## src/rtl/logic_monostable_timer_pkg.sv

```systemverilog
// Shared constants for the 74HC221/74HC123 monostable emulation: pin idle levels,
// default sizing and the pulse FSM state type.
package logic_monostable_timer_pkg;

    localparam int DEF_WIDTH_BITS  = 16;
    localparam int DEF_SYNC_STAGES = 2;

    localparam logic TRIG_NA_INACTIVE = 1'b1;
    localparam logic TRIG_B_INACTIVE  = 1'b0;
    localparam logic TRIG_NR_INACTIVE = 1'b1;

    typedef enum logic [0:0] {
        ST_IDLE  = 1'b0,
        ST_PULSE = 1'b1
    } state_t;

endpackage

```

## src/rtl/logic_monostable_timer_sync_edge.sv

```systemverilog
// Pin synchronizer with registered edge detect; sync, rise and fall change together
// so the trigger decode sees levels and edges from the same sample.
import logic_monostable_timer_pkg::*;

module logic_monostable_timer_sync_edge #(
    parameter int   SYNC_STAGES = DEF_SYNC_STAGES,
    parameter logic RESET_VAL   = TRIG_B_INACTIVE
) (
    input  logic clk,
    input  logic rst,
    input  logic din,
    output logic sync,
    output logic rise,
    output logic fall
);

    logic [SYNC_STAGES-1:0] stages_r;
    logic [SYNC_STAGES:0]   valid_r;
    logic                   delay_r;
    logic                   rise_r;
    logic                   fall_r;

    // Synchronizer chain, delay flop and edge registers; edges are suppressed until
    // the chain holds real samples, so a pin already active in reset is only a level.
    always_ff @(posedge clk or posedge rst) begin
        if (rst) begin
            stages_r <= {SYNC_STAGES{RESET_VAL}};
            valid_r  <= {(SYNC_STAGES+1){1'b0}};
            delay_r  <= RESET_VAL;
            rise_r   <= 1'b0;
            fall_r   <= 1'b0;
        end else begin
            stages_r <= {stages_r[SYNC_STAGES-2:0], din};
            valid_r  <= {valid_r[SYNC_STAGES-1:0], 1'b1};
            delay_r  <= stages_r[SYNC_STAGES-1];
            rise_r   <= valid_r[SYNC_STAGES] & stages_r[SYNC_STAGES-1] & ~delay_r;
            fall_r   <= valid_r[SYNC_STAGES] & ~stages_r[SYNC_STAGES-1] & delay_r;
        end
    end

    assign sync = delay_r;
    assign rise = rise_r;
    assign fall = fall_r;

endmodule

```

## src/rtl/logic_monostable_timer.sv

```systemverilog
// Monostable timing core: synchronizes nA/B/nR, decodes trigger events and
// drives a registered Q pulse of PW clock cycles (optionally retriggerable).
import logic_monostable_timer_pkg::*;

module logic_monostable_timer #(
    parameter int WIDTH_BITS  = DEF_WIDTH_BITS,
    parameter int SYNC_STAGES = DEF_SYNC_STAGES,
    parameter bit RETRIG      = 1'b0
) (
    input  logic                  CLK,
    input  logic                  RST,
    input  logic                  nA,
    input  logic                  B,
    input  logic                  nR,
    input  logic [WIDTH_BITS-1:0] PW,
    output logic                  Q,
    output logic                  nQ,
    output logic                  BUSY
);

    localparam logic [WIDTH_BITS-1:0] CNT_ZERO = {WIDTH_BITS{1'b0}};
    localparam logic [WIDTH_BITS-1:0] CNT_ONE  = {{(WIDTH_BITS-1){1'b0}}, 1'b1};

    logic sa_s, sb_s, sr_s;
    logic rise_a_s, fall_a_s, rise_b_s, fall_b_s, rise_r_s, fall_r_s;
    logic trig_s;
    logic unused_edges_s;

    state_t                state_r, state_next_s;
    logic [WIDTH_BITS-1:0] count_r, count_next_s;
    logic                  q_r, nq_r, busy_r, q_next_s;

    logic_monostable_timer_sync_edge #(.SYNC_STAGES(SYNC_STAGES), .RESET_VAL(TRIG_NA_INACTIVE)) u_sync_a (
        .clk(CLK), .rst(RST), .din(nA), .sync(sa_s), .rise(rise_a_s), .fall(fall_a_s)
    );
    logic_monostable_timer_sync_edge #(.SYNC_STAGES(SYNC_STAGES), .RESET_VAL(TRIG_B_INACTIVE)) u_sync_b (
        .clk(CLK), .rst(RST), .din(B), .sync(sb_s), .rise(rise_b_s), .fall(fall_b_s)
    );
    logic_monostable_timer_sync_edge #(.SYNC_STAGES(SYNC_STAGES), .RESET_VAL(TRIG_NR_INACTIVE)) u_sync_r (
        .clk(CLK), .rst(RST), .din(nR), .sync(sr_s), .rise(rise_r_s), .fall(fall_r_s)
    );

    assign unused_edges_s = ^{rise_a_s, fall_b_s, fall_r_s};

    // Any input may complete the enable condition; the others must already be active.
    assign trig_s = (fall_a_s & sb_s & sr_s) |
                    (rise_b_s & ~sa_s & sr_s) |
                    (rise_r_s & ~sa_s & sb_s);

    // State register with the registered pin-facing outputs.
    always_ff @(posedge CLK or posedge RST) begin
        if (RST) begin
            state_r <= ST_IDLE;
            count_r <= CNT_ZERO;
            q_r     <= 1'b0;
            nq_r    <= 1'b1;
            busy_r  <= 1'b0;
        end else begin
            state_r <= state_next_s;
            count_r <= count_next_s;
            q_r     <= q_next_s;
            nq_r    <= ~q_next_s;
            busy_r  <= q_next_s;
        end
    end

    // Next-state and counter update; clear dominates, then accepted triggers, then countdown.
    always_comb begin
        state_next_s = state_r;
        count_next_s = count_r;
        if (!sr_s) begin
            state_next_s = ST_IDLE;
            count_next_s = CNT_ZERO;
        end else if (trig_s && ((state_r == ST_IDLE) || (RETRIG == 1'b1))) begin
            count_next_s = PW;
            if (PW != CNT_ZERO) begin
                state_next_s = ST_PULSE;
            end else begin
                state_next_s = ST_IDLE;
            end
        end else begin
            case (state_r)
                ST_IDLE: begin
                    state_next_s = ST_IDLE;
                    count_next_s = count_r;
                end
                ST_PULSE: begin
                    count_next_s = count_r - CNT_ONE;
                    if (count_r == CNT_ONE) begin
                        state_next_s = ST_IDLE;
                    end else begin
                        state_next_s = ST_PULSE;
                    end
                end
                default: begin
                    state_next_s = ST_IDLE;
                    count_next_s = CNT_ZERO;
                end
            endcase
        end
    end

    // Output decode: Q is high exactly while the pulse state is held.
    always_comb begin
        q_next_s = 1'b0;
        if (state_next_s == ST_PULSE) begin
            q_next_s = 1'b1;
        end else begin
            q_next_s = 1'b0;
        end
    end

    assign Q    = q_r;
    assign nQ   = nq_r;
    assign BUSY = busy_r;

endmodule
```

## config.mk

```make
export PLATFORM = asap7
export DESIGN_NAME = logic_monostable_timer
export DESIGN_NICKNAME = d
export VERILOG_FILES = /design/src/rtl/logic_monostable_timer_pkg.sv /design/src/rtl/logic_monostable_timer_sync_edge.sv /design/src/rtl/logic_monostable_timer.sv
export SDC_FILE = /design/constraint.sdc
export NUM_CORES = 1
export LEC_CHECK = 0
export BUFFER_PORTS_ARGS = -buffer_cell BUFx2_ASAP7_75t_R
export CAP_MARGIN = 30
export CORE_UTILIZATION = 35
export CORNER = BC
export DETAILED_ROUTE_END_ITERATION = 16
export HOLD_SLACK_MARGIN = 3.0
export MAX_ROUTING_LAYER = M5
export PLACE_DENSITY = 0.55
export SYNTH_ARGS = -nofsm -noshare
export SYNTH_HDL_FRONTEND = slang
export SYNTH_SLANG_ARGS = --single-unit
export TNS_END_PERCENT = 100
```

## constraint.sdc

```tcl
# times in ps, capacitances in fF
create_clock -name CLK -period 240 [get_ports CLK]
set_input_delay 0 -clock CLK [delete_from_list [all_inputs] [get_ports CLK]]
set_output_delay 0 -clock CLK [all_outputs]
set_load 0.5 [all_outputs]
```

### Yosys cells after proc, flatten, opt, wreduce, memory -nomap -nowiden

Index checks and enable logic that the tools add are counted.

| word-level totals | value |
|---|---|
| bits in registers | 40 |
| input bits | 21 |
| output and inout port bits | 3 |
| word-level logic and storage cells | 50 |

| operators by class | value |
|---|---|
| add/sub/neg operators | 1 |
| eq/ne operators | 2 |
| mux-type cells | 9 |
| bitwise operators | 20 |
| reduce and logical (&&, ||, !) cells | 2 |

Operators by type and width:

| operator | count |
|---|---|
| 16-bit 2-to-1 mux | 3 |
| 16-bit by 1-bit == test with 1-bit output (second input constant) | 1 |
| 16-bit nonzero test | 1 |
| 16-bit by 1-bit subtractor with 16-bit output (second input constant) | 1 |
| 1-bit bitwise AND | 12 |
| 1-bit inverter | 6 |
| 1-bit 2-to-1 mux | 5 |
| 3-bit inequality test (second input constant) | 1 |
| 1-bit OR | 2 |
| 1-bit one-hot mux with 2 select lines | 1 |
| 1-bit logical AND | 1 |

### Logic depth before layout (Yosys ltp)

Gate-level depths: netlist (run 1).

| logic depth | value |
|---|---|
| depth in word-level cells | 10 |
| mapped depth | 8 |
| mapped depth without buffers | 5 |

### By module

A second synthesis (run 1) with hierarchy kept.

| second synthesis, totals | value |
|---|---|
| cells, all modules | 188 |
| area total of the unflattened synthesis | 29.422 um2 |

By module, submodules not included:

| module | times used | cells an instance | area an instance (um2) |
|---|---|---|---|
| logic_monostable_timer | 1 | 128 | 18.138 |
| logic_monostable_timer_sync_edge | 3 | 20 | 3.762 |

### Least setup slack after synthesis (run 1)

OpenSTA, ideal clock, no wires.

| timing path | value |
|---|---|
| path type | register to register |
| start point | register, netlist name BUSY |
| end point | register count_r[6] |
| arrival | 164.2 ps |
| required time | 225.2 ps |
| slack | 61.0 ps |
| cell stages (with the launch flop) | 7 |
| buffers on the path | 2 |
| cell sequence | DFFASRHQNx1 AND4x2 AO21x2 BUFx6f BUFx12f AO21x1 OA211x2 |

RTL lines:

| what | RTL line | RTL |
|---|---|---|
| end signal, assigned | logic_monostable_timer.sv:60 | `count_r <= count_next_s;` |
| end, declared | logic_monostable_timer.sv:30 | `logic [WIDTH_BITS-1:0] count_r, count_next_s;` |

==> results.json, run 1 <==
{
  "status": "finished clean",
  "port_buffers": 23,
  "worstSetupEndpoint": "count_r[0]$_DFFE_PP0P_",
  "worstSetupPathDepth": 4,
  "wl_um": 540,
  "rsz0062_at_grt": "false",
  "synth_top_area_share": 0.4633,
  "grt_usage": 0.07971,
  "cts.clk_slew.worst_paths_ps": 29,
  "multi_input_area_um2": 12.16,
  "pwr-share-seq": 0.368,
  "crit_start": "BUSY$_DFF_PP0_",
  "synthAdderAreaFrac": 0,
  "grt_max_degree": 34,
  "ys_seq_elements": 33,
  "clockRootBuffer": "BUFx2",
  "clock-sinks": 33,
  "yosysSeqAreaShare": 0.4633,
  "swShare": 0.3769,
  "crit_buf_inv": 0,
  "cp_slowest_cell": "DFFASRHQNx1",
  "slew_viol_final": 0,
  "first_iter_violations": 32,
  "dp_hpwl_um": 370.4,
  "netlist_instances": 177,
  "yosys_warnings": 1,
  "end_kind": "flop",
  "fin_skew_ps": 4.172,
  "powerDensity_nw_per_um2": 14590,
  "cts.repair.resized": 0,
  "busiest_layer": "M2",
  "pwr-share-clk": 0.234,
  "syn_area_per_cell_um2": 0.1526,
  "p_sw_uw": 194.4,
  "grt_pass1_wl_um": 877,
  "gr-total-overflow": 0,
  "setup_violations": 0,
  "finalSetupTns_ps": 0,
  "r2r-end": "count_r[0]$_DFFE_PP0P_",
  "syn_to_final_growth_pct": 30.89,
  "vias": 2013,
  "finalCritPeriodShare": 0.8566,
  "hold_viol_final": 0,
  "postLayoutCellArea_um2": 35.34,
  "insertion_delay_ps": 40,
  "critPathMaxFanout": 25,
  "synth.cell_area_um2": 27.00,
  "clock.fmax_mhz": 4864,
  "cts_buffers": 5,
  "groute.layer.m4.usage": 0.01604,
  "intPower_uw": 321.3,
  "ant_nets": 0,
  "ios": 24,
  "arrival_ps": 231,
  "yosys.area_share.simple": 0.2003,
  "combinationalPowerShare": 0.398,
  "core_area_um2": 75.58,
  "synthTopCellsByArea": "DFFASRHQNx1, AND3x1, XNOR2x2, AO21x1, OA21x2",
  "max_cap_violations": 0,
  "finalNetCount": 305,
  "wl_per_cell_um": 1.547,
  "n_fill_cell": 423,
  "async_flop_share": 1.000,
  "ys.flop_type": "DFFASRHQNx1",
  "antenna_cells": 0,
  "crit_path_start_kind": "flop",
  "r2r_start": "BUSY$_DFF_PP0_",
  "tightest_slew_ps": 85.86,
  "critPathKind": "reg2reg",
  "m3_usage": 0.1281,
  "ff2ff_setup_slack_ps": 34,
  "r2r_cells": 4,
  "worst_ir_drop_vdd_mv": 2.777,
  "drive_above_1_share": 0.4491,
  "synthXorXnorAreaFrac": 0.05346,
  "std_cell_rows": 32,
  "leakage_uw": 0.01774,
  "hp-class": "in2reg",
  "cts_tree": "done",
  "crit_family": "compound AO/OA/AOI/OAI gates",
  "cp.required_ps": 266,
  "period_minus_slack_ps": 205.6,
  "crit_chain": "AND4x2 > AO21x2 > AO21x1 > AO22x2",
  "htree_levels": 2,
  "viasPerCell": 5.768,
  "max_slew_margin": 0.7317,
  "chipHeight_um": 10.78,
  "dieArea_um2": 116.3,
  "cts.path.max_buffers": 2,
  "yosysTopAreaCell": "DFFASRHQNx1",
  "slowest_delay_ps": 63,
  "die_w_um": 10.78,
  "synth_comb_area_leader": "simple AND/OR/NAND/NOR gates",
  "seq_area_um2": 12.51,
  "synth-compound-area-share": 0.1965,
  "placed_cell_area_um2": 31.14,
  "netlist-cell-type-count": 39,
  "gp_congestion": 0.5977,
  "drc_errors": 0,
  "start_util": 0.3572,
  "firstDrtPassIters": 4,
  "grt_pass1_vias": 1903,
  "grt_util_m2": 0.1334
}
synth_stat cells, drive strengths merged (4+ instances only):
library cell	number
INV	24
OA21	10
DFFASRHQN	33
AO21	14
BUF	8
AOI21	8
AND4	8
AND2	5
AO22	5
XNOR2	7
OA211	4
AND3	15
NOR2	6
NAND2	8
power groups by stage:
| stage | sequential [uW] | combinational, uW | clock [uW] |
|---|---|---|---|
| 2_1_floorplan | 191 | 169 | 0 |
| 3_3_place_gp | 194 | 188 | 0 |
| 3_5_place_dp | 194 | 188 | 0 |
| 4_1_cts | 190 | 205 | 124 |
| 5_1_grt | 191 | 214 | 129 |
| 6_report | 190 | 205 | 121 |
repair_timing:
item / 4_1_cts / 5_1_grt
hold buffers: 48 / 1
endpoints found under the hold margin: 54 / 1
setup buffers: 0 / 0
worst min-delay path by stage:
| stage | cells after the start | to | startpoint | slack [ps] |
|---|---|---|---|---|
| after floorplan | 0 | u_sync_a.stages_r[0]$_DFF_PP1_ | nA | -10 |
| after global placement | 1 | u_sync_b.stages_r[0]$_DFF_PP0_ | B | 1 |
| after detailed placement | 1 | u_sync_b.stages_r[0]$_DFF_PP0_ | B | 1 |
| after CTS | 5 | u_sync_a.stages_r[0]$_DFF_PP1_ | nA | 3 |
| after global routing | 5 | u_sync_r.stages_r[0]$_DFF_PP1_ | nR | 4 |
| final | 5 | count_r[11]$_DFFE_PP0P_ | PW[11] | 5 |
per-layer routing:
| metal | wire (um) | up-vias | share of wire |
|---|---|---|---|
| M3 | 274 | 79 | 0.51 |
| M1 | - | 794 | - |
| M6 | 0 | 0 | 0 |
| M2 | 213 | 1115 | 0.39 |
| M7 | 0 | - | 0 |
| M5 | 20 | 0 | 0.037 |
| M4 | 31 | 25 | 0.057 |
state kept, by name (all words and copies together), names as in the netlist:
name,count
u_sync_r.stages_r,2
u_sync_a.sync,1
u_sync_a.stages_r,2
u_sync_b.stages_r,2
u_sync_b.sync,1
u_sync_r.rise,1
BUSY,1
u_sync_r.valid_r,2
count_r,16
u_sync_b.rise,1
u_sync_a.valid_r,1
u_sync_a.fall,1
nQ,1
u_sync_r.sync,1
area by class of cell:
class                           instances  share of cell area
Sequential cell                        33              0.3540
Multi-Input combinational cell        111              0.3441
Timing Repair Buffer                   75              0.1576
Tap cell                               64             0.05281
Tie cell                               34             0.04208
Inverter                               24             0.03177
Clock buffer                            5             0.01031
Clock inverter                          3            0.007426
per-stage QoR:
stage	utilization	cells	setup WS, ps	power (uW)	hold WS, ps
after detailed placement	0.4120	292	43.27	382.1	1.129
after global routing	0.4676	349	30.57	534.4	3.752
after CTS	0.4666	348	38.45	518.7	3.022
final	0.4676	349	34.41	515.8	5.157
after floorplan	-	210	61.03	360.4	-9.972
after global placement	0.4120	292	45.60	382.5	1.073
logic make-up after synthesis:
family,after synthesis
AO/OA/AOI/OAI,47
XOR/XNOR,9
buffers and inverters,32
flip-flops,33
other,1
AND/OR/NAND/NOR,55
tightest hold or removal path, cell delays in order:
cell and delay [ps]:
BUFx2 10, BUFx2 13, BUFx2 13, AND3x1 11, AO21x1 12
placed cells by master (no fill, tap or decap), drive strengths merged:
| master | synthesis | routed |
|---|---|---|
| OA221 | 1 | 1 |
| NAND3 | 1 | 1 |
| AND5 | 2 | 2 |
| AND4 | 8 | 8 |
| AO21 | 14 | 14 |
| AOI21 | 8 | 8 |
| NAND2 | 8 | 8 |
| AND2 | 5 | 5 |
| XOR2 | 2 | 2 |
| OR5 | 2 | 2 |
| NOR2 | 6 | 6 |
| DFFASRHQN | 33 | 33 |
| XNOR2 | 7 | 7 |
| OA21 | 10 | 10 |
| INV | 24 | 27 |
| TIEHI | 1 | 34 |
| OR3 | 3 | 3 |
| AO221 | 2 | 2 |
| AND3 | 15 | 15 |
| AO22 | 5 | 5 |
| OR2 | 2 | 2 |
| BUF | 8 | 80 |
| OAI22 | 1 | 1 |
| OAI21 | 1 | 1 |
| OA22 | 1 | 1 |
| OR4 | 3 | 3 |
| OA211 | 4 | 4 |
Note: power is estimated with default switching activity, not from simulation.
==> run 2: changes to the inputs <==
--- a/config.mk
+++ b/config.mk
@@ -13,6 +13,7 @@
 export HOLD_SLACK_MARGIN = 3.0
 export MAX_ROUTING_LAYER = M5
 export PLACE_DENSITY = 0.55
+export SETUP_SLACK_MARGIN = 50.0
 export SYNTH_ARGS = -nofsm -noshare
 export SYNTH_HDL_FRONTEND = slang
 export SYNTH_SLANG_ARGS = --single-unit
==> results.json, run 2 (synthesized netlist as in run 1, its figures left out) <==
{
  "period_minus_slack_ps": 184.3,
  "port_buffers": 23,
  "cts.path.max_buffers": 2,
  "worst_ir_drop_vdd_mv": 2.807,
  "clock-sinks": 33,
  "cts_tree": "done",
  "arrival_ps": 212,
  "hold_viol_final": 0,
  "leakage_uw": 0.01857,
  "crit_start": "count_r[3]$_DFFE_PP0P_",
  "r2r_start": "count_r[3]$_DFFE_PP0P_",
  "critPathMaxFanout": 5,
  "tightest_slew_ps": 50.25,
  "powerDensity_nw_per_um2": 14580,
  "wl_um": 560,
  "firstDrtPassIters": 4,
  "fin_skew_ps": 4.130,
  "final_util": 0.4761,
  "syn_to_final_growth_pct": 33.26,
  "largest_reg_flops": 16,
  "gr-total-overflow": 0,
  "antenna_cells": 0,
  "layout_common_cells": "BUFx2, TIEHIx1, DFFASRHQNx1, INVx1, AND3x1",
  "grt_usage": 0.08184,
  "cts.clk_slew.worst_paths_ps": 28,
  "hp-start": "PW[11]",
  "htree_levels": 2,
  "start_util": 0.3572,
  "dpl.cell_count": 292,
  "ios": 24,
  "dr_wl_m3_um": 285,
  "grt_pass1_wl_um": 898,
  "cp.required_ps": 268,
  "chipHeight_um": 10.78,
  "pre_cts_ws_ps": 43.27,
  "max_slew_margin": 0.8430,
  "hp-class": "in2reg",
  "crit_path_start_kind": "flop",
  "setup_ws_ps": 55.65,
  "slew_viol_final": 0,
  "first_iter_violations": 25,
  "viasPerCell": 5.834,
  "mostFrequentLayoutCell": "BUFx2",
  "status": "finished clean",
  "drc_errors": 0,
  "cts_buffers": 5,
  "wl_per_cell_um": 1.573,
  "slowest_delay_ps": 57,
  "dieArea_um2": 116.3,
  "cp_slowest_cell": "DFFASRHQNx1",
  "n_fill_cell": 423,
  "setup_violations": 0,
  "rsz0062_at_grt": "false",
  "finalNetCount": 312,
  "wl_m2_um": 221,
  "insertion_delay_ps": 40,
  "vias": 2077,
  "crit_chain": "AND5x1 > AND4x1 > XNOR2x2 > AO21x1",
  "finalCritPeriodShare": 0.7681,
  "dp_hpwl_um": 370.4,
  "die_w_um": 10.78,
  "stdcell_count": 356,
  "clock.fmax_mhz": 5425,
  "finalSetupTns_ps": 0,
  "clockRootBuffer": "BUFx2",
  "critPathKind": "reg2reg",
  "gp_congestion": 0.5977,
  "grt_pass1_vias": 1916,
  "std_cell_rows": 32,
  "top_register": "count_r",
  "grt_max_degree": 34,
  "core_area_um2": 75.58,
  "drive_above_1_share": 0.4658,
  "ant_nets": 0,
  "wl_m4_um": 32,
  "max_cap_violations": 0,
  "end_kind": "flop",
  "power_uw": 524.5
}
[run 2: cell types whose count changed in the layout (fill, tap and decap cells not counted)]
| cell | before | now |
|---|---|---|
| BUFx3 | 2 | 8 |
| AO21x2 | 2 | 3 |
| AND3x2 | 0 | 1 |
| AND3x1 | 14 | 13 |
[run 2: area by class of cell]
cell class,count,area [um2],share of cell area
repair buffers,81,6.094,0.1694
flip-flops and latches,33,12.51,0.3476
inverters,24,1.123,0.03120
clock buffers,5,0.3645,0.01013
tie cells,34,1.487,0.04133
clock inverters,3,0.2624,0.007293
multi-input cells,112,12.28,0.3412
well taps,64,1.866,0.05186
[run 2: worst max-delay path: cells and delay by family (launching register included)]
family / cells / cell delay (ps)
and+or+nand+nor: 2 / 77
DFF: 1 / 57
xor gates and xnor gates: 1 / 25
AOI/OAI and AO/OA: 1 / 13
[run 2: power by group]
part	switching, uW	internal, uW	total [uW]
combinational	93.0	122	215
sequential	20.4	168	188
clock	83.5	37.1	121
total	197	328	525
[run 2: path summary, 6_finish.rpt]
check,endpoint,depth (start not counted),slack [ps]
setup / recovery,count_r[11]$_DFFE_PP0P_,4,56
hold / removal,count_r[11]$_DFFE_PP0P_,5,5
setup reg to reg,count_r[11]$_DFFE_PP0P_,4,56
hold reg to reg,u_sync_r.sync$_DFF_PP1_,1,28
max in group asynchronous,u_sync_r.sync$_DFF_PP1_,6,195
min in group asynchronous,count_r[0]$_DFFE_PP0P_,6,10
[run 2: what timing repair did]
item                                    in CTS  in global routing
setup buffers                                0                  6
endpoints found under the hold margin       54                  1
pin swaps                                    0                  0
hold buffers                                48                  1
gates cloned                                 1                  0
gates resized for setup                      1                  1
endpoints found under the setup margin      13                  3
[run 2: stage by stage]
step | hold slack, ps | area (um2)
global route | 3.752 | 35.98
floorplan | -9.972 | 28.45
global placement | 1.073 | 31.14
CTS | 3.022 | 35.37
finish | 5.106 | 35.98
detailed placement | 1.129 | 31.14
[run 2: layer usage]
metal | share of wire | global-route usage | vias up
M4 | 0.057 | 0.01604 | 25
M5 | 0.036 | 0.02000 | 0
M3 | 0.51 | 0.1320 | 86
M7 | 0 | - | -
M6 | 0 | - | 0
M1 | - | - | 810
M2 | 0.39 | 0.1373 | 1156
==> run 3: changes to the inputs <==
--- a/config.mk
+++ b/config.mk
@@ -12,7 +12,7 @@
 export DETAILED_ROUTE_END_ITERATION = 16
 export HOLD_SLACK_MARGIN = 3.0
 export MAX_ROUTING_LAYER = M5
-export PLACE_DENSITY = 0.55
+export PLACE_DENSITY = 0.57
 export SETUP_SLACK_MARGIN = 50.0
 export SYNTH_ARGS = -nofsm -noshare
 export SYNTH_HDL_FRONTEND = slang
==> constraint.sdc (replaced) <==
# times in ps, capacitances in fF
create_clock -name CLK -period 160 [get_ports CLK]
set_input_delay 0 -clock CLK [delete_from_list [all_inputs] [get_ports CLK]]
set_output_delay 0 -clock CLK [all_outputs]
set_load 0.5 [all_outputs]
==> results.json, run 3 (synthesized netlist as in run 1, its figures left out) <==
{
  "die_w_um": 10.78,
  "grt_pass1_wl_um": 954,
  "setup_violations": 18,
  "clock-sinks": 33,
  "crit_chain": "AND4x2 > AND3x4 > AOI21x1 > OA211x2 > AO221x2",
  "max_slew_margin": 0.7774,
  "stdcell_count": 385,
  "cp_slowest_cell": "DFFASRHQNx1",
  "cts_tree": "done",
  "leakage_uw": 0.02312,
  "worst_ir_drop_vdd_mv": 6.576,
  "finalCritPeriodShare": 1.099,
  "dp_hpwl_um": 425.2,
  "start_util": 0.3572,
  "finalNetCount": 341,
  "wl_um": 576,
  "violations": "setup timing",
  "core_area_um2": 75.58,
  "hp-class": "in2reg",
  "dieArea_um2": 116.3,
  "setup_ws_ps": -15.82,
  "rsz0062_at_grt": "true",
  "grt_pass1_vias": 2133,
  "pwr-share-seq": 0.292,
  "chipHeight_um": 10.78,
  "htree_levels": 2,
  "arrival_ps": 211,
  "port_buffers": 23,
  "drive_above_1_share": 0.5202,
  "p_sw_uw": 291.6,
  "r2r_start": "count_r[2]$_DFFE_PP0P_",
  "cts.clk_slew.worst_paths_ps": 23,
  "crit_start": "count_r[2]$_DFFE_PP0P_",
  "top_register": "count_r",
  "powerDensity_nw_per_um2": 23350,
  "clock.fmax_mhz": 5688,
  "critPathMaxFanout": 6,
  "syn_to_final_growth_pct": 47.68,
  "clockRootBuffer": "BUFx2",
  "wl_per_cell_um": 1.496,
  "slew_viol_final": 0,
  "gr-total-overflow": 0,
  "tightest_slew_ps": 71.23,
  "swShare": 0.3132,
  "fin_skew_ps": 2.931,
  "n_fill_cell": 402,
  "hp-start": "PW[14]",
  "critPathKind": "reg2reg",
  "first_iter_violations": 9,
  "ant_nets": 0,
  "viasPerCell": 5.699,
  "insertion_delay_ps": 38,
  "status": "complete, but fails checks",
  "vias": 2194,
  "combinationalPowerShare": 0.443,
  "max_cap_violations": 0,
  "intPower_uw": 639.4,
  "final_util": 0.5276,
  "end_kind": "flop",
  "cts.path.max_buffers": 2,
  "cts_buffers": 5,
  "grt_usage": 0.08620,
  "hold_viol_final": 0,
  "crit_path_start_kind": "flop",
  "dpl.cell_count": 325,
  "grt_max_degree": 15,
  "drc_errors": 0,
  "mostFrequentLayoutCell": "BUFx2",
  "gp_congestion": 0.6072,
  "firstDrtPassIters": 2,
  "ios": 24,
  "antenna_cells": 0,
  "cp.required_ps": 195,
  "layout_common_cells": "BUFx2, TIEHIx1, DFFASRHQNx1, BUFx3, INVx1",
  "pwr-share-clk": 0.265,
  "slowest_delay_ps": 51,
  "largest_reg_flops": 16,
  "period_minus_slack_ps": 175.8,
  "std_cell_rows": 32
}
[run 3: cell count changes in the layout (fill, tap and decap cells not counted), moves of 2 or more]
cell / previous run / this run
BUFx8: 0 / 2
BUFx2: 77 / 71
BUFx3: 8 / 29
INVx1: 22 / 20
BUFx6f: 1 / 16
INVx2: 1 / 3
[run 3: routing by layer]
layer / share of wire / wire length [um] / GRT usage
M2: 0.39 / 222 / 0.1433
M3: 0.52 / 297 / 0.1416
M4: 0.071 / 41 / 0.01854
M5: 0.024 / 14 / 0.01741
M6: 0 / 0 / -
M7: 0 / 0 / -
[run 3: final cells by class]
class,count,area [um2],share of cell area
clock buffers,8,0.9477,0.02377
tie cells,34,1.487,0.03729
repair buffers,111,9.681,0.2428
inverters,24,1.152,0.02888
well taps,64,1.866,0.04680
multi-input cells,111,12.23,0.3068
flip-flops and latches,33,12.51,0.3137
[run 3: through the flow]
step / instance area (um2) / TNS, ps / hold WS [ps] / power [uW] / setup slack (ps)
floorplan: 28.47 / -202.2 / -9.972 / 544.2 / -17.57
global placement: 34.50 / -137.1 / 1.095 / 646.5 / -11.76
detailed placement: 34.50 / -150.0 / 1.129 / 647.3 / -13.56
CTS: 39.50 / -148.9 / 3.565 / 928.5 / -15.96
global route: 39.88 / -230.6 / 3.546 / 959.5 / -20.54
finish: 39.88 / -154.7 / 4.307 / 931.0 / -15.82
[run 3: worst max-delay path, delay by kind of cell (launching register included)]
family | cells | cell delay (ps)
AND/OR/NAND/NOR | 2 | 61
flip-flops | 1 | 51
AO/OA/AOI/OAI | 3 | 59
[run 3: path summary, 6_finish.rpt]
check / endpoint / slack [ps] / depth (start not counted)
max reg2reg: count_r[14]$_DFFE_PP0P_ / -16 / 5
min: count_r[14]$_DFFE_PP0P_ / 4 / 4
max: count_r[14]$_DFFE_PP0P_ / -16 / 5
max in group asynchronous: count_r[6]$_DFFE_PP0P_ / 108 / 5
min in group asynchronous: u_sync_r.stages_r[0]$_DFF_PP1_ / 4 / 4
min reg2reg: u_sync_r.valid_r[1]$_DFF_PP0_ / 30 / 1
[run 3: power groups by stage]
stage	clock network, uW	logic [uW]	registers, uW
after CTS	249	408	272
after detailed placement	0	367	280
after global routing	258	428	274
after global placement	0	367	279
final	247	412	272
after floorplan	0	258	286
[run 3: what timing repair did]
item                       4_1_cts  5_1_grt
hold buffers                    45        0
gates cloned                     1        0
setup endpoints to repair       21       21
resized for setup               14        1
hold endpoints to repair        30        0
pin swaps                       12        1
setup buffers                    3        3
